This run uses the IHP SG13G2 PDK with a modified .lib file. The gates' delay, capacitance and power values were changed, so the results differ from those of the original IHP SG13G2. The other PDK files (.lef, .gds, wire RC) are unchanged.

==> src/rtl/alu_issue_if.sv <==
//------------------------------------------------------------------------------
// Module   : alu_issue_if
// Purpose  : Decoded ALU instruction handshake into the issue stage.
// Revision : 1.0
//------------------------------------------------------------------------------
`default_nettype none

interface alu_issue_if #(
    parameter int WIDTH = 16
);
    logic             in_valid;
    logic             in_ready;
    logic [1:0]       in_op;
    logic [2:0]       in_rd;
    logic [2:0]       in_rn;
    logic [2:0]       in_rm;
    logic [1:0]       in_shift;
    logic             in_zero_a;
    logic             in_use_imm;
    logic [WIDTH-1:0] in_imm;
    logic             in_wb;
    logic             in_status_en;

    modport master (
        output in_valid, in_op, in_rd, in_rn, in_rm, in_shift,
               in_zero_a, in_use_imm, in_imm, in_wb, in_status_en,
        input  in_ready
    );

    modport slave (
        input  in_valid, in_op, in_rd, in_rn, in_rm, in_shift,
               in_zero_a, in_use_imm, in_imm, in_wb, in_status_en,
        output in_ready
    );
endinterface

`default_nettype wire

==> src/rtl/alu_issue_stage.sv <==
//------------------------------------------------------------------------------
// Module   : alu_issue_stage
// Purpose  : READ / EXEC / WB sequencer feeding an external 16-bit ALU.
// Revision : 1.0
//------------------------------------------------------------------------------
`default_nettype none

module alu_issue_stage #(
    parameter int WIDTH = 16,
    parameter int NREGS = 8
) (
    input  wire logic             clk,
    input  wire logic             reset,
    alu_issue_if.slave            inst,
    output logic      [WIDTH-1:0] alu_ain,
    output logic      [WIDTH-1:0] alu_bin,
    output logic      [1:0]       alu_op,
    input  wire logic [WIDTH-1:0] alu_out,
    input  wire logic [2:0]       alu_z,
    output logic      [WIDTH-1:0] result,
    output logic      [2:0]       status,
    output logic                  done
);

    typedef enum logic [1:0] {
        S_IDLE = 2'd0,
        S_READ = 2'd1,
        S_EXEC = 2'd2,
        S_WB   = 2'd3
    } state_t;

    state_t           r_state;
    logic [WIDTH-1:0] r_rf [NREGS];
    logic [WIDTH-1:0] r_a;
    logic [WIDTH-1:0] r_b;
    logic [WIDTH-1:0] r_c;
    logic [2:0]       r_status;
    logic             r_ready;
    logic             r_done;

    logic [1:0]       r_op;
    logic [2:0]       r_rd;
    logic [2:0]       r_rn;
    logic [2:0]       r_rm;
    logic [1:0]       r_shift;
    logic             r_zero_a;
    logic             r_use_imm;
    logic [WIDTH-1:0] r_imm;
    logic             r_wb;
    logic             r_status_en;

    logic [WIDTH-1:0] w_rm_val;
    logic [WIDTH-1:0] w_shifted;

    // Single-bit B-path shifter; bypassed entirely for immediates.
    always_comb begin
        w_rm_val  = r_rf[r_rm];
        w_shifted = w_rm_val;
        case (r_shift)
            2'b01:   w_shifted = {w_rm_val[WIDTH-2:0], 1'b0};
            2'b10:   w_shifted = {1'b0, w_rm_val[WIDTH-1:1]};
            2'b11:   w_shifted = {w_rm_val[WIDTH-1], w_rm_val[WIDTH-1:1]};
            default: w_shifted = w_rm_val;
        endcase
    end

    always_ff @(posedge clk or posedge reset) begin
        if (reset) begin
            r_state     <= S_IDLE;
            r_a         <= '0;
            r_b         <= '0;
            r_c         <= '0;
            r_status    <= '0;
            r_ready     <= 1'b1;
            r_done      <= 1'b0;
            r_op        <= '0;
            r_rd        <= '0;
            r_rn        <= '0;
            r_rm        <= '0;
            r_shift     <= '0;
            r_zero_a    <= 1'b0;
            r_use_imm   <= 1'b0;
            r_imm       <= '0;
            r_wb        <= 1'b0;
            r_status_en <= 1'b0;
            for (int i = 0; i < NREGS; i++) begin
                r_rf[i] <= '0;
            end
        end else begin
            r_done <= 1'b0;
            case (r_state)
                S_IDLE: begin
                    if (inst.in_valid) begin
                        r_op        <= inst.in_op;
                        r_rd        <= inst.in_rd;
                        r_rn        <= inst.in_rn;
                        r_rm        <= inst.in_rm;
                        r_shift     <= inst.in_shift;
                        r_zero_a    <= inst.in_zero_a;
                        r_use_imm   <= inst.in_use_imm;
                        r_imm       <= inst.in_imm;
                        r_wb        <= inst.in_wb;
                        r_status_en <= inst.in_status_en;
                        r_ready     <= 1'b0;
                        r_state     <= S_READ;
                    end
                end
                S_READ: begin
                    r_a     <= r_zero_a ? '0 : r_rf[r_rn];
                    r_b     <= r_use_imm ? r_imm : w_shifted;
                    r_state <= S_EXEC;
                end
                S_EXEC: begin
                    r_c <= alu_out;
                    if (r_status_en) begin
                        r_status <= alu_z;
                    end
                    r_done  <= 1'b1;
                    r_state <= S_WB;
                end
                S_WB: begin
                    // Write lands before the next READ can sample the file.
                    if (r_wb) begin
                        r_rf[r_rd] <= r_c;
                    end
                    r_ready <= 1'b1;
                    r_state <= S_IDLE;
                end
                default: begin
                    r_ready <= 1'b1;
                    r_state <= S_IDLE;
                end
            endcase
        end
    end

    assign inst.in_ready = r_ready;
    assign alu_ain       = r_a;
    assign alu_bin       = r_b;
    assign alu_op        = r_op;
    assign result        = r_c;
    assign status        = r_status;
    assign done          = r_done;

endmodule

`default_nettype wire

==> src/flat_wrapper.sv <==
// flat-port wrapper written by rule: the top's interface ports become plain ports
module alu_issue_stage_flat 
#(
    parameter int WIDTH = 16,
    parameter int NREGS = 8
)
  (clk, reset, alu_ain, alu_bin, alu_op, alu_out, alu_z, result, status, done, inst_in_valid, inst_in_op, inst_in_rd, inst_in_rn, inst_in_rm, inst_in_shift, inst_in_zero_a, inst_in_use_imm, inst_in_imm, inst_in_wb, inst_in_status_en, inst_in_ready);
  alu_issue_if #(.WIDTH(WIDTH)) inst_i ();
  input  wire logic clk;
  input  wire logic reset;
  output logic      [WIDTH-1:0] alu_ain;
  output logic      [WIDTH-1:0] alu_bin;
  output logic      [1:0] alu_op;
  input  wire logic [WIDTH-1:0] alu_out;
  input  wire logic [2:0] alu_z;
  output logic      [WIDTH-1:0] result;
  output logic      [2:0] status;
  output logic done;
  input wire logic [$bits(inst_i.in_valid)-1:0] inst_in_valid;
  input wire logic [$bits(inst_i.in_op)-1:0] inst_in_op;
  input wire logic [$bits(inst_i.in_rd)-1:0] inst_in_rd;
  input wire logic [$bits(inst_i.in_rn)-1:0] inst_in_rn;
  input wire logic [$bits(inst_i.in_rm)-1:0] inst_in_rm;
  input wire logic [$bits(inst_i.in_shift)-1:0] inst_in_shift;
  input wire logic [$bits(inst_i.in_zero_a)-1:0] inst_in_zero_a;
  input wire logic [$bits(inst_i.in_use_imm)-1:0] inst_in_use_imm;
  input wire logic [$bits(inst_i.in_imm)-1:0] inst_in_imm;
  input wire logic [$bits(inst_i.in_wb)-1:0] inst_in_wb;
  input wire logic [$bits(inst_i.in_status_en)-1:0] inst_in_status_en;
  output wire logic [$bits(inst_i.in_ready)-1:0] inst_in_ready;
  assign inst_i.in_valid = inst_in_valid;
  assign inst_i.in_op = inst_in_op;
  assign inst_i.in_rd = inst_in_rd;
  assign inst_i.in_rn = inst_in_rn;
  assign inst_i.in_rm = inst_in_rm;
  assign inst_i.in_shift = inst_in_shift;
  assign inst_i.in_zero_a = inst_in_zero_a;
  assign inst_i.in_use_imm = inst_in_use_imm;
  assign inst_i.in_imm = inst_in_imm;
  assign inst_i.in_wb = inst_in_wb;
  assign inst_i.in_status_en = inst_in_status_en;
  assign inst_in_ready = inst_i.in_ready;
  alu_issue_stage #(.WIDTH(WIDTH), .NREGS(NREGS)) u_core (.clk(clk), .reset(reset), .inst(inst_i), .alu_ain(alu_ain), .alu_bin(alu_bin), .alu_op(alu_op), .alu_out(alu_out), .alu_z(alu_z), .result(result), .status(status), .done(done));
endmodule
==> config.mk <==
export PLATFORM = ihp-sg13g2
export DESIGN_NAME = alu_issue_stage_flat
export DESIGN_NICKNAME = d
export VERILOG_FILES = /design/src/rtl/alu_issue_if.sv /design/src/rtl/alu_issue_stage.sv /design/src/flat_wrapper.sv
export SDC_FILE = /design/constraint.sdc
export NUM_CORES = 1
export LEC_CHECK = 0
export ABC_AREA = 1
export BUFFER_PORTS_ARGS = -buffer_cell sg13g2_buf_2
export CAP_MARGIN = 20
export CORE_ASPECT_RATIO = 0.5
export CORE_MARGIN = 20
export CORE_UTILIZATION = 53
export DETAILED_ROUTE_END_ITERATION = 6
export GPL_TIMING_DRIVEN = 1
export LIB_FILES = /design/modified/sg13g2_stdcell_typ_1p20V_25C.lib
export PLACE_DENSITY = 0.74
export SETUP_SLACK_MARGIN = 0.05
export SLEW_MARGIN = 20
export SYNTH_ARGS = -nofsm -noshare
export SYNTH_HDL_FRONTEND = slang
export SYNTH_SLANG_ARGS = --single-unit
==> constraint.sdc <==
create_clock -name clk -period 3.8 [get_ports clk]
set_clock_uncertainty 0.15 [all_clocks]
set_input_delay 0.57 -clock clk [delete_from_list [all_inputs] [get_ports clk]]
set_output_delay 0.57 -clock clk [all_outputs]
set_load 0.02 [all_outputs]
==> ihp-sg13g2_excerpts/config.mk <==
# Excerpt of ihp-sg13g2/config.mk
# The design's config.mk overrides what is set with ?=.
export DONT_USE_CELLS += \
sg13g2_lgcp_1 \
sg13g2_sighold \
sg13g2_slgcp_1 \
sg13g2_dfrbp_2
export IO_PLACER_V ?= Metal2
export IO_PLACER_H ?= Metal3
export MIN_ROUTING_LAYER    ?= Metal2
export MAX_ROUTING_LAYER    ?= Metal5
==> ihp-sg13g2_excerpts/tech.lef <==
# Excerpt of ihp-sg13g2/lef/sg13g2_tech.lef
LAYER Metal2
  TYPE ROUTING ;
  DIRECTION VERTICAL ;
  PITCH 0.48 ;
  WIDTH 0.20 ;
END Metal2
LAYER Metal3
  TYPE ROUTING ;
  DIRECTION HORIZONTAL ;
  PITCH 0.42 ;
  WIDTH 0.20 ;
END Metal3
LAYER Metal4
  TYPE ROUTING ;
  DIRECTION VERTICAL ;
  PITCH 0.48 ;
  WIDTH 0.20 ;
END Metal4
LAYER Metal5
  TYPE ROUTING ;
  DIRECTION HORIZONTAL ;
  PITCH 0.42 ;
  WIDTH 0.20 ;
END Metal5
# Excerpt of ihp-sg13g2/lef/sg13g2_stdcell.lef
SITE CoreSite
  CLASS CORE ;
  SIZE 0.48 BY 3.78 ;
END CoreSite
==> ihp-sg13g2_excerpts/setRC.tcl <==
# Excerpt of ihp-sg13g2/setRC.tcl
# Resistance in kohm and capacitance in pF, per um of wire. Final timing uses extracted values instead.
set_layer_rc -layer Metal2 -resistance 2.53519E-03 -capacitance 1.69121E-04
set_layer_rc -layer Metal3 -resistance 1.54329E-03 -capacitance 1.82832E-04
set_layer_rc -layer Metal4 -resistance 6.31424E-04 -capacitance 1.66454E-04
set_layer_rc -layer Metal5 -resistance 6.84051E-04 -capacitance 8.57431E-05
set_wire_rc -signal -resistance 2.07259E-03 -capacitance 1.73072E-04
set_wire_rc -clock -resistance 2.48603E-03 -capacitance 1.44812E-04
==> ihp-sg13g2_excerpts/modified/cells.lib <==
/* modified .lib (not the original values) */
/* Excerpt of the modified library that the flow read. Cells: for some kinds of gate, the type with
   the most instances after synthesis of the first run. It also covers part of the worst setup path
   after layout of the first run. Some of that path's arcs have their delay table, with only the
   index points near the path's slews and loads. The other tables are samples, cut to their first
   index points. Everything else is left out. */
/* /design/modified/sg13g2_stdcell_typ_1p20V_25C.lib (modified) */
library (sg13g2_stdcell_typ_1p20V_25C) {
  delay_model : table_lookup;
  capacitive_load_unit (1,pf);
  leakage_power_unit : "1pW";
  time_unit : "1ns";
  voltage_unit : "1V";
  input_threshold_pct_fall : 50;
  input_threshold_pct_rise : 50;
  nom_voltage : 1.2;
  output_threshold_pct_fall : 50;
  output_threshold_pct_rise : 50;
  slew_lower_threshold_pct_fall : 20;
  slew_lower_threshold_pct_rise : 20;
  slew_upper_threshold_pct_fall : 80;
  slew_upper_threshold_pct_rise : 80;
  power_lut_template (POWER_7x7ds1) {
    variable_1 : input_transition_time;
    variable_2 : total_output_net_capacitance;
  }
  lu_table_template (TIMING_DELAY_7x7ds1) {
    variable_1 : input_net_transition;
    variable_2 : total_output_net_capacitance;
  }
  power_lut_template (passive_POWER_7x1ds1) {
    variable_1 : input_transition_time;
  }
  cell (sg13g2_a21oi_1) {
    area : 9.072;
    cell_leakage_power : 145.386;
    pin (Y) {
      direction : "output";
      function : "!((A1*A2)+B1)";
      max_capacitance : 0.3;
      timing () {
        related_pin : "A1";
        timing_sense : negative_unate;
        timing_type : combinational;
        cell_fall (TIMING_DELAY_7x7ds1) {
          index_1 ("0.0186, 0.0966, 0.174");
          index_2 ("0.001, 0.0234, 0.039");
          values ( \
            "0.0331692, 0.112793, 0.166575", \
            "0.0576514, 0.148081, 0.202348", \
            "0.0729677, 0.179118, 0.236405" \
          );
        }
      }
      internal_power () {
        related_pin : "B1";
        rise_power (POWER_7x7ds1) {
          index_1 ("0.0186, 0.0966");
          index_2 ("0.001, 0.0234");
          values ( \
            "0.00216068, 0.00259179", \
            "0.00210341, 0.00235201" \
          );
        }
      }
    }
    pin (A1) {
      direction : "input";
      capacitance : 0.0022303;
      rise_capacitance : 0.00220958;
      fall_capacitance : 0.00225102;
    }
    pin (A2) {
      direction : "input";
      capacitance : 0.00225662;
      rise_capacitance : 0.00229091;
      fall_capacitance : 0.00222234;
    }
    pin (B1) {
      direction : "input";
      capacitance : 0.00212993;
      rise_capacitance : 0.00218211;
      fall_capacitance : 0.00207776;
    }
  }
  cell (sg13g2_buf_1) {
    area : 7.2576;
    pin (X) {
      direction : "output";
      function : "A";
      max_capacitance : 0.3;
      timing () {
        related_pin : "A";
        timing_sense : positive_unate;
        timing_type : combinational;
        cell_rise (TIMING_DELAY_7x7ds1) {
          index_1 ("0.0186, 0.0966, 0.174, 0.3294");
          index_2 ("0.001, 0.0234, 0.039");
          values ( \
            "0.0636172, 0.147603, 0.20338", \
            "0.106207, 0.191012, 0.24688", \
            "0.132849, 0.218597, 0.274359", \
            "0.170122, 0.259461, 0.315118" \
          );
        }
      }
    }
    pin (A) {
      direction : "input";
      capacitance : 0.00158437;
      rise_capacitance : 0.00160491;
      fall_capacitance : 0.00156383;
    }
  }
  cell (sg13g2_buf_2) {
    area : 9.072;
    cell_leakage_power : 354.013;
    pin (X) {
      direction : "output";
      function : "A";
      max_capacitance : 0.6;
    }
    pin (A) {
      direction : "input";
      capacitance : 0.00183348;
      rise_capacitance : 0.0018641;
      fall_capacitance : 0.00180286;
    }
  }
  cell (sg13g2_dfrbpq_1) {
    area : 48.9888;
    cell_leakage_power : 638.145;
    pin (Q) {
      direction : "output";
      function : "IQ";
      max_capacitance : 0.3;
      timing () {
        related_pin : "CLK";
        timing_sense : non_unate;
        timing_type : rising_edge;
        cell_rise (TIMING_DELAY_7x7ds1) {
          index_1 ("0.0186, 0.0966");
          index_2 ("0.001, 0.0234, 0.039");
          values ( \
            "0.118797, 0.168383, 0.201303", \
            "0.147351, 0.197374, 0.230382" \
          );
        }
      }
    }
    pin (CLK) {
      direction : "input";
      capacitance : 0.00180029;
      rise_capacitance : 0.00193008;
      fall_capacitance : 0.00164887;
      internal_power () {
        rise_power (passive_POWER_7x1ds1) {
          index_1 ("0.0186, 0.0966");
          values ( \
            "0.00629668, 0.00607648" \
          );
        }
      }
    }
    pin (D) {
      direction : "input";
      capacitance : 0.000922753;
      rise_capacitance : 0.000916195;
      fall_capacitance : 0.000929318;
    }
    pin (RESET_B) {
      direction : "input";
      capacitance : 0.00330633;
      rise_capacitance : 0.00331278;
      fall_capacitance : 0.00330095;
    }
    ff (IQ,IQN) {
      clear : "RESET_B'";
      clocked_on : "CLK";
      next_state : "D";
    }
  }
  cell (sg13g2_inv_1) {
    area : 5.4432;
    cell_leakage_power : 116.556;
    pin (Y) {
      direction : "output";
      function : "!(A)";
      max_capacitance : 0.3;
      timing () {
        related_pin : "A";
        timing_sense : negative_unate;
        timing_type : combinational;
        cell_fall (TIMING_DELAY_7x7ds1) {
          index_1 ("0.0186, 0.0966");
          index_2 ("0.001, 0.0234");
          values ( \
            "0.0184919, 0.0670978", \
            "0.0369063, 0.109601" \
          );
        }
      }
    }
    pin (A) {
      direction : "input";
      capacitance : 0.00260938;
      rise_capacitance : 0.00265647;
      fall_capacitance : 0.0025623;
    }
  }
  cell (sg13g2_mux2_1) {
    area : 18.144;
    cell_leakage_power : 426.166;
    pin (X) {
      direction : "output";
      function : "(!S*A0)+(S*A1)";
      max_capacitance : 0.3;
      timing () {
        related_pin : "A0";
        timing_sense : positive_unate;
        timing_type : combinational;
        cell_rise (TIMING_DELAY_7x7ds1) {
          index_1 ("0.0186, 0.0966, 0.174");
          index_2 ("0.001, 0.0234, 0.039");
          values ( \
            "0.0785401, 0.148746, 0.192875", \
            "0.113845, 0.184382, 0.228606", \
            "0.13787, 0.209294, 0.253661" \
          );
        }
      }
    }
    pin (A0) {
      direction : "input";
      capacitance : 0.00219663;
      rise_capacitance : 0.00223018;
      fall_capacitance : 0.00216308;
    }
    pin (A1) {
      direction : "input";
      capacitance : 0.00227884;
      rise_capacitance : 0.00231225;
      fall_capacitance : 0.00224543;
    }
    pin (S) {
      direction : "input";
      capacitance : 0.00398974;
      rise_capacitance : 0.00402631;
      fall_capacitance : 0.00395318;
    }
  }
  cell (sg13g2_nand2_1) {
    area : 7.2576;
    cell_leakage_power : 125.118;
    pin (Y) {
      direction : "output";
      function : "!(A*B)";
      max_capacitance : 0.3;
      timing () {
        related_pin : "B";
        timing_sense : negative_unate;
        timing_type : combinational;
        cell_fall (TIMING_DELAY_7x7ds1) {
          index_1 ("0.0186, 0.0966, 0.174");
          index_2 ("0.001, 0.0234");
          values ( \
            "0.0445273, 0.162782", \
            "0.0758119, 0.209626", \
            "0.0939434, 0.249376" \
          );
        }
      }
      internal_power () {
        related_pin : "B";
        rise_power (POWER_7x7ds1) {
          index_1 ("0.0186, 0.0966, 0.174");
          index_2 ("0.001, 0.0234");
          values ( \
            "0.00164961, 0.00177438", \
            "0.0015206, 0.00165926", \
            "0.00161898, 0.00160711" \
          );
        }
      }
    }
    pin (A) {
      direction : "input";
      capacitance : 0.00274163;
      rise_capacitance : 0.00278126;
      fall_capacitance : 0.00270201;
    }
    pin (B) {
      direction : "input";
      capacitance : 0.00282921;
      rise_capacitance : 0.00294123;
      fall_capacitance : 0.00271719;
    }
  }
  cell (sg13g2_nor2_1) {
    area : 7.2576;
    cell_leakage_power : 174.139;
    pin (Y) {
      direction : "output";
      function : "!(A+B)";
      max_capacitance : 0.3;
      timing () {
        related_pin : "B";
        timing_sense : negative_unate;
        timing_type : combinational;
        cell_fall (TIMING_DELAY_7x7ds1) {
          index_1 ("0.0186, 0.0966, 0.174, 0.3294");
          index_2 ("0.001, 0.0234, 0.039");
          values ( \
            "0.0221581, 0.074478, 0.109293", \
            "0.0436285, 0.120979, 0.158763", \
            "0.055089, 0.155699, 0.20017", \
            "0.0695579, 0.207615, 0.264929" \
          );
        }
      }
    }
    pin (A) {
      direction : "input";
      capacitance : 0.00234132;
      rise_capacitance : 0.00231938;
      fall_capacitance : 0.00236327;
    }
    pin (B) {
      direction : "input";
      capacitance : 0.00224768;
      rise_capacitance : 0.00230443;
      fall_capacitance : 0.00219091;
    }
  }
  cell (sg13g2_o21ai_1) {
    area : 9.072;
    cell_leakage_power : 296.338;
    pin (Y) {
      direction : "output";
      function : "!((A1+A2)*B1)";
      max_capacitance : 0.3;
      timing () {
        related_pin : "A1";
        timing_sense : negative_unate;
        timing_type : combinational;
        cell_rise (TIMING_DELAY_7x7ds1) {
          index_1 ("0.0186, 0.0966");
          index_2 ("0.001, 0.0234, 0.039");
          values ( \
            "0.0949149, 0.31755, 0.469997", \
            "0.135395, 0.363565, 0.516414" \
          );
        }
      }
    }
    pin (A1) {
      direction : "input";
      capacitance : 0.00236009;
      rise_capacitance : 0.00242493;
      fall_capacitance : 0.00229524;
    }
    pin (A2) {
      direction : "input";
      capacitance : 0.00233842;
      rise_capacitance : 0.00246928;
      fall_capacitance : 0.00220756;
    }
    pin (B1) {
      direction : "input";
      capacitance : 0.00224674;
      rise_capacitance : 0.00230973;
      fall_capacitance : 0.00218375;
    }
  }
  cell (sg13g2_xnor2_1) {
    area : 14.5152;
    cell_leakage_power : 321.366;
    pin (Y) {
      direction : "output";
      function : "!(A^B)";
      max_capacitance : 0.3;
      timing () {
        related_pin : "A";
        timing_sense : non_unate;
        timing_type : combinational;
        cell_rise (TIMING_DELAY_7x7ds1) {
          index_1 ("0.0186, 0.0966");
          index_2 ("0.001, 0.0234");
          values ( \
            "0.0522203, 0.178958", \
            "0.0786603, 0.20984" \
          );
        }
      }
    }
    pin (A) {
      direction : "input";
      capacitance : 0.00449743;
      rise_capacitance : 0.00452398;
      fall_capacitance : 0.00447088;
    }
    pin (B) {
      direction : "input";
      capacitance : 0.00407065;
      rise_capacitance : 0.00408769;
      fall_capacitance : 0.00405361;
    }
  }
}
The following results are with the modified .lib, not the original.
Cells and area after synthesis of the first run, for the excerpt's cell types --
Instances and area:
- a21oi_1 | count 266, area 2413.2 um^2
- dfrbpq_1 | count 216, area 10581.6 um^2
- inv_1 | count 209, area 1137.6 um^2
- nand2_1 | count 164, area 1190.2 um^2
- nor2_1 | count 155, area 1124.9 um^2
- o21ai_1 | count 64, area 580.6 um^2
- buf_2 | count 33, area 299.4 um^2
- buf_1 | count 31, area 225.0 um^2
- mux2_1 | count 26, area 471.7 um^2
- xnor2_1 | count 1, area 14.5 um^2
- other types (13) | count 288, area 3835.4 um^2
- total | count 1453, area 21874.1 um^2

Slew, load and delay along the final worst setup path of the first run --
Extracted parasitics: loads include the wires, and delays are computed at the effective capacitance, not at the whole load.
Start of the path: kind register -> register, launch clock arrival 0.3050 ns
Arcs:
- dfrbpq_1 | timing arc CLK->Q, transitions rise->rise, wire delay to the input 0.0000 ns, slew at the input 0.0338 ns, load 0.0081 pF, cell delay 0.1401 ns
- buf_1 | timing arc A->X, transitions rise->rise, wire delay to the input 0.0000 ns, slew at the input 0.0326 ns, load 0.0264 pF, cell delay 0.1660 ns
- buf_1 | timing arc A->X, transitions rise->rise, wire delay to the input 0.0001 ns, slew at the input 0.1453 ns, load 0.0363 pF, cell delay 0.2540 ns
- buf_1 | timing arc A->X, transitions rise->rise, wire delay to the input 0.0007 ns, slew at the input 0.1966 ns, load 0.0232 pF, cell delay 0.2235 ns
- buf_1 | timing arc A->X, transitions rise->rise, wire delay to the input 0.0003 ns, slew at the input 0.1306 ns, load 0.0253 pF, cell delay 0.2098 ns
- buf_1 | timing arc A->X, transitions rise->rise, wire delay to the input 0.0002 ns, slew at the input 0.1404 ns, load 0.0215 pF, cell delay 0.1993 ns
- nand2_1 | timing arc B->Y, transitions rise->fall, wire delay to the input 0.0002 ns, slew at the input 0.1226 ns, load 0.0074 pF, cell delay 0.1222 ns
- nand2_1 | timing arc B->Y, transitions fall->rise, wire delay to the input 0.0001 ns, slew at the input 0.0794 ns, load 0.0051 pF, cell delay 0.0769 ns
- a21oi_1 | timing arc A1->Y, transitions rise->fall, wire delay to the input 0.0001 ns, slew at the input 0.0565 ns, load 0.0153 pF, cell delay 0.0993 ns
- nor2_1 | timing arc B->Y, transitions fall->rise, wire delay to the input 0.0003 ns, slew at the input 0.0905 ns, load 0.0102 pF, cell delay 0.1170 ns
- nor2_1 | timing arc B->Y, transitions rise->fall, wire delay to the input 0.0001 ns, slew at the input 0.1094 ns, load 0.0032 pF, cell delay 0.0536 ns
- nor2_1 | timing arc B->Y, transitions fall->rise, wire delay to the input 0.0000 ns, slew at the input 0.0465 ns, load 0.0038 pF, cell delay 0.0612 ns
- a21oi_1 | timing arc A1->Y, transitions rise->fall, wire delay to the input 0.0000 ns, slew at the input 0.0539 ns, load 0.0035 pF, cell delay 0.0536 ns
- nor2b_1 | timing arc A->Y, transitions fall->rise, wire delay to the input 0.0000 ns, slew at the input 0.0479 ns, load 0.0038 pF, cell delay 0.0617 ns
- inv_1 | timing arc A->Y, transitions rise->fall, wire delay to the input 0.0000 ns, slew at the input 0.0546 ns, load 0.0031 pF, cell delay 0.0327 ns
At the end point: arrival 2.1781 ns, required time 3.8685 ns, path slack 1.6903 ns

The following results are with the modified .lib, not the original.
==> results of run 1 <==
==> area by class of cell <==
cell class	count	area share, %
sequential	216	43.5
multi-input combinational	925	36.0
timing repair buffer	293	9.58
clock buffer	33	6.15
inverter	214	4.82
==> how the worst max path moves through the flow <==
stage                            from           endpoint  slack [ns]  depth (start not counted)
global placement        inst_in_valid     u_core.r_rm[2]        1.69                          7
finish                 u_core.r_rm[2]  u_core.alu_bin[4]        1.69                         14
floorplan                       reset  u_core.alu_ain[0]        0.78                          1
global route           u_core.r_rm[2]  u_core.alu_bin[4]        1.52                         14
detailed placement      inst_in_valid    u_core.r_imm[2]        1.63                          6
CTS                 u_core.r_state[0]    u_core.r_rf[52]        1.75                          9
==> where the power goes <==
part	switching, mW	internal (mW)
sequential	0.404	2.58
clock	0.527	0.943
combinational	2.27	1.11
total	3.21	4.64
==> metrics by stage <==
stage	cells	instance area, um2
global route	1681	24300
global placement	1648	22800
floorplan	1453	21900
CTS	1681	24300
finish	1681	24300
detailed placement	1648	22800
==> cell usage in the layout (no fill, tap or decap), types with 5 or more instances in the layout <==
master and instances:
a21oi_1 266, dfrbpq_1 216, inv_1 209, buf_1 180, nand2_1 164, nor2_1 155
buf_2 113, a21oi_2 84, o21ai_1 64, nor2_2 57, a22oi_1 55, buf_16 33
nor2b_1 29, mux2_1 26, nand2b_1 15, nor3_2 6, inv_2 5
==> sequential cells by signal (all words and copies together) (netlist names), 2 cells and up <==
register	flops
u_core.r_state	2
u_core.alu_ain	16
u_core.alu_op	2
u_core.r_rm	3
u_core.r_imm	16
u_core.r_rn	3
u_core.r_rf	128
u_core.status	3
u_core.r_rd	3
u_core.r_shift	2
u_core.alu_bin	16
u_core.result	16
==> worst reg2reg max path, delay by kind of cell, from the launching register on <==
kind,cells,stage delay [ns]
simple gates,6,0.49
compound gates,2,0.15
flops,1,0.14
buf+inv,6,1.08
==> layer usage <==
metal / global-route usage, % / up-vias
Metal5: 0 / -
Metal4: 0.0938 / 19
Metal1: - / 5315
Metal2: 24.2 / 4950
Metal3: 18.4 / 402
==> cell families (layout without fill, tap and decap cells) <==
| logic type | after synthesis | after routing | share of synthesized area, % |
|---|---|---|---|
| flip-flops | 216 | 216 | 48.4 |
| buffers and inverters | 312 | 540 | 11.6 |
| AO/OA/AOI/OAI | 469 | 469 | 22.0 |
| XOR/XNOR | 1 | 1 | 0.0664 |
| multiplexers | 26 | 26 | 2.16 |
| AND/OR/NAND/NOR | 429 | 429 | 15.8 |
==> impl_metrics.tcl, run 1 <==
set metrics [dict create \
    outcome "finished, final reports clean" \
    leakagePower_nw 1550 \
    die_h_um 184 \
    synth.top_cells.by_area "dfrbpq_1 (48%), a21oi_1 (11%), a21oi_2 (5.6%), nand2_1 (5.4%), inv_1 (5.2%)" \
    dr.first_iter.drc_count 748 \
    grt_usage_pct 10.5 \
    critical_path_class "reg2reg" \
    cts.reportedPaths.clkPinSlew_ns 0.03 \
    ant_nets 0 \
    port_buffers 109 \
    drv_fanout 0 \
    fin_worst_hold_slack_ns 0.0762 \
    antenna_found_initial 0 \
    synth_nets 1508 \
    die-area_mm2 0.0601 \
    syn_area_mm2 0.0219 \
    rsz0062_at_grt "no" \
    ir_drop_uv 6850 \
    areaGrowthSynthToFinish_pct 11.3 \
    cts.sinks 216 \
    grt_pass1_vias 10800 \
    multiInputGateArea_mm2 0.00876 \
    top_layer "Metal5" \
    hold_viol 0 \
    finalSetupViolCount 0 \
    wl_metal2_um 23700 \
    ys.flop_type "dfrbpq_1" \
    drt-wirelength-per-cell_um 29.3 \
    wl_metal3_um 23500 \
    num-fill-cells 2115 \
    crit-reg2reg-launch "u_core.r_rm[2]" \
    core_area_mm2 0.0401 \
    fin_crit_sh_pct 55.5 \
    cts_setup_buffers 0 \
    power_density_mw_per_mm2 322 \
    crit_path_start_kind "flop" \
    hold_buffers 0 \
    gp_congestion 0.524 \
    taps 0 \
    grt_max_degree 9 \
    critPathTopFamily "buffers and inverters" \
    drc 0 \
    h-tree-depth 2 \
    hold_class "reg2reg" \
    cts_tree "done" \
    worst_pin_slew_ns 0.493 \
    initial_utilization_pct 54.5 \
    netlist.top_cell.by_area "dfrbpq_1" \
    fin_setup_tns_ns 0 \
    cts_root_buf "buf_16" \
    slowest_stage "buf_1" \
    routed_wl_um 49200 \
    regToRegEndpoint "u_core.alu_bin[4]" \
    ys_ff_latch 216 \
    regArea_mm2 0.0106 \
    numCtsBuffers 32 \
    crit_top_cell "buf_1" \
    hold_start "u_core.result[10]" \
    power_mw 7.85 \
    rr_worst_depth 14 \
    cts_resized 0 \
    die_x_um 327 \
    fin_crit_ns 2.11 \
    synth.top_cell.area_share_pct 48.4 \
    finalMaxSlewViolations 0 \
    yosysUniqueCellTypes 23 \
    grt_pass1_wl_um 75100 \
    clk_latency_ns 0.30 \
    synth_most_common_cell "a21oi_1" \
    cap_viol_max_count 0 \
    slowest_delay_ns 0.25 \
    dr.pass1.iters 6 \
    synthTopCellsByCount "a21oi_1 (266), dfrbpq_1 (216), inv_1 (209)" \
    clock_path_buffers 3 \
    diodes 0 \
    hold_depth 2 \
    num-nets-final 1737 \
    avgSynthCellArea_um2 15.1 \
    dp_hpwl_um 39000 \
    whs_endpoint "u_core.result[10]" \
    vias 10700 \
    path_cells "buf_1 > buf_1 > buf_1 > buf_1 > buf_1 > nand2_1 > nand2_1 > a21oi_1 > nor2_1 > nor2_1 > nor2_1 > a21oi_1 > nor2b_1 > inv_1" \
    route.metal4.wl_um 1930 \
    slew_headroom_pct 80.3 \
    critPathArrivalTime_ns 2.18 \
    crit_buf_inv 6 \
    crit_fanout 8 \
    ys_warn_count 1 \
    viasPerCell 6.36 \
    grt.overflow.total 0 \
    syn_inst 1453 \
    r2r_setup_slack_ns 1.69 \
    drive_above_1_share_pct 17.8 \
    timing.final.ws_setup_ns 1.69 \
    fin_util_pct 60.6 \
    cp.required_ns 3.87 \
    rows 37 \
    pre_cts_slack_ns 1.63 \
    ios 110 \
    ys_seq_area_share_pct 48.4 \
    fmax_mhz 474 \
    end_kind "flop" \
]
Note: power is estimated with default switching activity, not from simulation.
==> run 2: changes to the inputs <==
Settings changed: ABC_AREA 1 to 0, PLACE_DENSITY 0.74 to 0.75.
Clock period 3.8 ns to 2.05 ns, I/O delays scaled along.
The following results are with the modified .lib, not the original.
==> run 2 against run 1 <==
Effect of this change:
- routed wire length down 23%
- worst setup slack lost 1.4 ns
- synthesized cell count decreased by 47%
- first-iteration DRC count decreased by 62%
- cell area down 6.7%
- clock-buffer cell count unchanged
- global-route usage decreased by 1.6 points
- via count decreased by 34%
- non-clock buffer count up 5
- critical path depth is 8 lower
- largest cell class unchanged
- highest routed layer unchanged
==> impl_metrics.tcl, run 2 <==
set metrics [dict create \
    initial_utilization_pct 54.6 \
    fin_setup_tns_ns 0 \
    fmax_mhz 555 \
    cp.required_ns 2.17 \
    critPathArrivalTime_ns 1.92 \
    taps 0 \
    drive_above_1_share_pct 20.7 \
    synth.top_cell.area_share_pct 54.1 \
    gp_congestion 0.479 \
    finalMaxSlewViolations 0 \
    core_area_mm2 0.0359 \
    crit_path_start_kind "input port" \
    cts_tree "done" \
    die_h_um 176 \
    dr.first_iter.drc_count 287 \
    grt.overflow.total 0 \
    hold_viol 0 \
    viasPerCell 6.96 \
    hold_class "in2reg" \
    grt_pass1_vias 7595 \
    ys_ff_latch 216 \
    die-area_mm2 0.0548 \
    die_x_um 312 \
    finalSetupViolCount 0 \
    dr.pass1.iters 4 \
    h-tree-depth 2 \
    ys.flop_type "dfrbpq_1" \
    cts_root_buf "buf_8" \
    largest_reg_flops 128 \
    drt-wirelength-per-cell_um 37.4 \
    syn_inst 765 \
    end_kind "flop" \
    syn_area_mm2 0.0196 \
    finish.instance_area_mm2 0.0227 \
    ys_seq_area_share_pct 54.1 \
    fin_crit_sh_pct 87.8 \
    worst_pin_slew_ns 0.689 \
    num-nets-final 1069 \
    ir_drop_uv 6380 \
    rows 35 \
    synth_most_common_cell "dfrbpq_1" \
    yosysUniqueCellTypes 25 \
    final_common_cell "dfrbpq_1" \
    port_buffers 109 \
    final_cell_mix "dfrbpq_1 (216), mux2_1 (174), buf_2 (128)" \
    cts.reportedPaths.clkPinSlew_ns 0.03 \
    slew_headroom_pct 72.5 \
    hold_start "inst_in_rm[0]" \
    crit_fanout 7 \
    routed_wl_um 37900 \
    diodes 0 \
    synthTopCellsByCount "dfrbpq_1 (216), mux2_1 (174), mux4_1 (53)" \
    netlist.top_cell.by_area "dfrbpq_1" \
    leakagePower_nw 1400 \
    fin_crit_ns 1.80 \
    crit-reg2reg-launch "u_core.r_state[1]" \
    dp_hpwl_um 28400 \
    antenna_found_initial 0 \
    drc 0 \
    grt_max_degree 9 \
    grt_usage_pct 8.90 \
    vias 7047 \
    outcome "finished, final reports clean" \
    ios 110 \
    grt_pass1_wl_um 57600 \
    ys_warn_count 1 \
    cap_viol_max_count 0 \
    cts.sinks 216 \
    rsz0062_at_grt "no" \
    startpoint "inst_in_valid" \
    ant_nets 0 \
    numCtsBuffers 32 \
    avgSynthCellArea_um2 25.6 \
    top_register "u_core.r_rf" \
    synth_nets 820 \
    clk_latency_ns 0.37 \
    clock_path_buffers 3 \
    synth.top_cells.by_area "dfrbpq_1 (54%), mux2_1 (16%), mux4_1 (10%), mux2_2 (4.9%), a21oi_1 (2.1%)" \
    drv_fanout 0 \
    place_area_mm2 0.0205 \
    power_density_mw_per_mm2 547 \
    areaGrowthSynthToFinish_pct 16.0 \
    critical_path_class "in2reg" \
]
## run 2: changes by cell type after synthesis, moves of 12 or more
| cell | change |
|---|---|
| nor2_1 | -151 |
| nand2_1 | -139 |
| nand3b_1 | +14 |
| mux4_1 | +53 |
| nand2b_1 | -12 |
| inv_1 | -201 |
| a22oi_1 | -40 |
| mux2_2 | +48 |
| nor2_2 | -57 |
| mux2_1 | +148 |
| a21oi_1 | -220 |
| o21ai_1 | -26 |
| a21oi_2 | -84 |
## run 2: kinds of logic after synthesis
group	count (synthesis)	synth area share, %
muxes	275	31.3
DFF	216	54.1
AOI/OAI and AO/OA	100	4.79
buffers and inverters	91	5.92
and+or+nand+nor	83	3.90
## run 2: worst paths after layout
| check | end | cells past startpoint | slack (ns) |
|---|---|---|---|
| min in group asynchronous | u_core.done | 2 | 0.08 |
| worst min-delay path | u_core.r_rm[0] | 3 | 0.03 |
| worst max register to register | u_core.r_rf[114] | 4 | 0.28 |
| worst min register to register | u_core.alu_ain[12] | 2 | 0.10 |
| max in group asynchronous | u_core.r_rf[106] | 5 | 0.88 |
| worst max-delay path | u_core.r_rd[0] | 6 | 0.25 |
## run 2: timing repair
action / CTS / global route
hold endpoints to repair: 49 / 2
setup buffers: 0 / 0
hold buffers: 49 / 2
resized for setup: 0 / 0
## run 2: report_power, final
part	total, mW	switching, mW	internal (mW)
clock network	2.55	0.939	1.61
logic	4.45	2.34	2.11
registers	5.42	0.787	4.63
total	12.4	4.07	8.35
## run 2: worst max-delay path, cell delays in order
cell and delay (ns):
dlygate4sd3_1 0.44, buf_2 0.10, inv_1 0.04, nor3_1 0.42, buf_2 0.38, mux2_2 0.23
## run 2: layout make-up
| class | instances | area [um2] |
|---|---|---|
| Fill cell | 1598 | 13200 |
| Sequential cell | 216 | 10600 |
| Multi-Input combinational cell | 458 | 7840 |
| Timing Repair Buffer | 298 | 2860 |
| Clock buffer | 33 | 1390 |
| Inverter | 8 | 45.4 |
## run 2: per-stage QoR
step                      instances  hold slack [ns]  setup WS [ns]  utilization, %  total power, mW
after global placement          929           0.0899          0.379            57.1             9.66
after CTS                      1011          0.00144          0.267            63.2             12.4
after floorplan                 765           0.0945          0.344               -             8.33
after detailed placement        929           0.0954          0.354            57.1             9.79
after global routing           1013          0.00655          0.101            63.3             13.1
final                          1013           0.0252          0.249            63.3             12.4
## run 2: layer usage
| metal | vias to the layer above | wire length [um] | track usage [%] |
|---|---|---|---|
| Metal3 | 118 | 17500 | 15.1 |
| Metal4 | 2 | 728 | 0.0789 |
| Metal5 | - | 8 | 0 |
| Metal1 | 3548 | - | - |
| Metal2 | 3379 | 19600 | 21.0 |
==> run 3: changes to the inputs <==
Settings changed: CORE_ASPECT_RATIO 0.5 to unset, CORE_UTILIZATION 53 to 59, PLACE_DENSITY 0.75 to 0.82.
Clock period 2.05 ns to 2.3 ns, I/O delays scaled along.
The following results are with the modified .lib, not the original.
==> run 3 against run 2 <==
Effect of this change:
- worst setup slack improved by 0.37 ns
- cell area down 2.1%
- power shrank 11%
- largest cell class unchanged
- global-route usage is 1.2 points higher
==> impl_metrics.tcl, run 3 (synthesized netlist as in run 2, its figures left out) <==
set metrics [dict create \
    cts_tree "done" \
    hold_depth 2 \
    critPathArrivalTime_ns 1.81 \
    port_buffers 109 \
    dp.cells 918 \
    p_comb_share_pct 35.7 \
    crit-reg2reg-launch "u_core.r_rd[0]" \
    gp_congestion 0.497 \
    p_int_mw 7.42 \
    seqPwrFrac_pct 44.0 \
    cts.reportedPaths.clkPinSlew_ns 0.03 \
    rr_worst_depth 4 \
    grt_pass1_wl_um 57200 \
    routed_wl_um 38000 \
    die-area_mm2 0.0494 \
    numCtsBuffers 32 \
    finalMaxSlewViolations 0 \
    switching_share_pct 32.8 \
    clock_path_buffers 3 \
    num-nets-final 1034 \
    end_kind "flop" \
    initial_utilization_pct 60.6 \
    grt.metal4_usage_pct 0.153 \
    p_sw_mw 3.63 \
    hold_class "in2reg" \
    h-tree-depth 2 \
    fmax_mhz 594 \
    rsz0062_at_grt "no" \
    drc 0 \
    slew_headroom_pct 78.3 \
    die_x_um 222 \
    fin_setup_tns_ns 0 \
    whs_endpoint "u_core.result[15]" \
    drt-wirelength-per-cell_um 38.9 \
    top_usage_layer "Metal2" \
    outcome "finished, final reports clean" \
    power_density_mw_per_mm2 497 \
    core_area_mm2 0.0323 \
    drive_above_1_share_pct 20.6 \
    diodes 0 \
    antenna_found_initial 0 \
    ant_nets 0 \
    dp_hpwl_um 28200 \
    fin_cells 978 \
    rows 47 \
    grt_max_degree 9 \
    critical_path_class "reg2reg" \
    cp.required_ns 2.43 \
    grt.overflow.total 0 \
    fin_crit_sh_pct 73.1 \
    grt_usage_pct 10.1 \
    cts_root_buf "buf_8" \
    largest_reg_flops 128 \
    regToRegEndpoint "u_core.r_rf[4]" \
    final_cell_mix "dfrbpq_1 (216), mux2_1 (174), buf_2 (119)" \
    top_register "u_core.r_rf" \
    die_h_um 222 \
    dr.pass1.iters 5 \
    finalSetupViolCount 0 \
    cap_viol_max_count 0 \
    areaGrowthSynthToFinish_pct 13.5 \
    cts_setup_buffers 0 \
    worst_pin_slew_ns 0.545 \
    fin_crit_ns 1.68 \
    r2r_setup_slack_ns 0.62 \
    clk_latency_ns 0.37 \
    taps 0 \
    dr.first_iter.drc_count 411 \
    drv_fanout 0 \
    grt_pass1_vias 7382 \
    grt.metal2_usage_pct 26.0 \
    ir_drop_uv 6640 \
    hold_start "alu_out[15]" \
    crit_path_start_kind "flop" \
    power.clock.fraction_pct 20.3 \
    cts.sinks 216 \
    vias 7145 \
    ios 110 \
    final_common_cell "dfrbpq_1" \
    viasPerCell 7.31 \
    leakagePower_nw 1150 \
    grt_util_metal3_pct 15.5 \
    hold_viol 0 \
    crit_fanout 7 \
]
[run 3: metrics by stage]
step | cell area, um2 | setup slack [ns] | total power [mW] | hold slack [ns] | util (%)
after floorplan | 19600 | 0.557 | 7.42 | 0.0945 | -
after global placement | 20400 | 0.711 | 8.50 | 0.0889 | 63.1
after detailed placement | 20400 | 0.654 | 8.72 | 0.0967 | 63.1
after CTS | 21800 | 0.621 | 11.0 | 0.00138 | 67.5
after global routing | 22200 | 0.445 | 11.7 | 0.000311 | 68.8
final | 22200 | 0.618 | 11.1 | 0.0221 | 68.8
[run 3: layout make-up]
| cell class | instances | area, um2 |
|---|---|---|
| clock buffers | 33 | 1390 |
| fillers | 1295 | 10100 |
| inverters | 8 | 45.4 |
| multi-input cells | 458 | 7840 |
| flip-flops and latches | 216 | 10600 |
| repair buffers | 263 | 2370 |
[run 3: metal layers]
layer	part of all wire, %	vias up	routed length (um)
Metal5	0.0026	-	1
Metal1	-	3481	-
Metal2	55	3486	20800
Metal4	2.5	2	953
Metal3	43	176	16300
[run 3: power groups by stage]
stage / clock (mW) / sequential, mW / combinational [mW]
after floorplan: 0 / 4.73 / 2.69
after global placement: 0 / 4.78 / 3.72
after detailed placement: 0 / 4.86 / 3.85
after CTS: 2.24 / 4.85 / 3.92
after global routing: 2.37 / 5.00 / 4.30
final: 2.24 / 4.86 / 3.95
[run 3: worst max-delay path by stage]
stage,slack (ns),depth (start not counted),to,start
final,0.62,4,u_core.r_rf[4],u_core.r_rd[0]
after global routing,0.45,4,u_core.r_rf[69],u_core.r_rd[0]
after CTS,0.62,4,u_core.r_rf[69],u_core.r_rd[0]
after detailed placement,0.65,4,u_core.r_rf[4],u_core.r_rd[0]
after global placement,0.71,5,u_core.alu_ain[7],u_core.r_rn[0]
after floorplan,0.56,1,u_core.alu_ain[0],reset
[run 3: timing repair]
| action | in CTS | in global routing |
|---|---|---|
| setup endpoints to repair | 0 | 0 |
| resized for setup | 0 | 0 |
| endpoints found under the hold margin | 2 | 25 |
| hold buffers | 2 | 25 |
[run 3: worst max-delay path, stage by stage, from the launching register on]
cell and delay (ns):
dfrbpq_1 0.17, nand4_1 0.28, nor2_1 0.44, buf_2 0.34, mux2_1 0.20
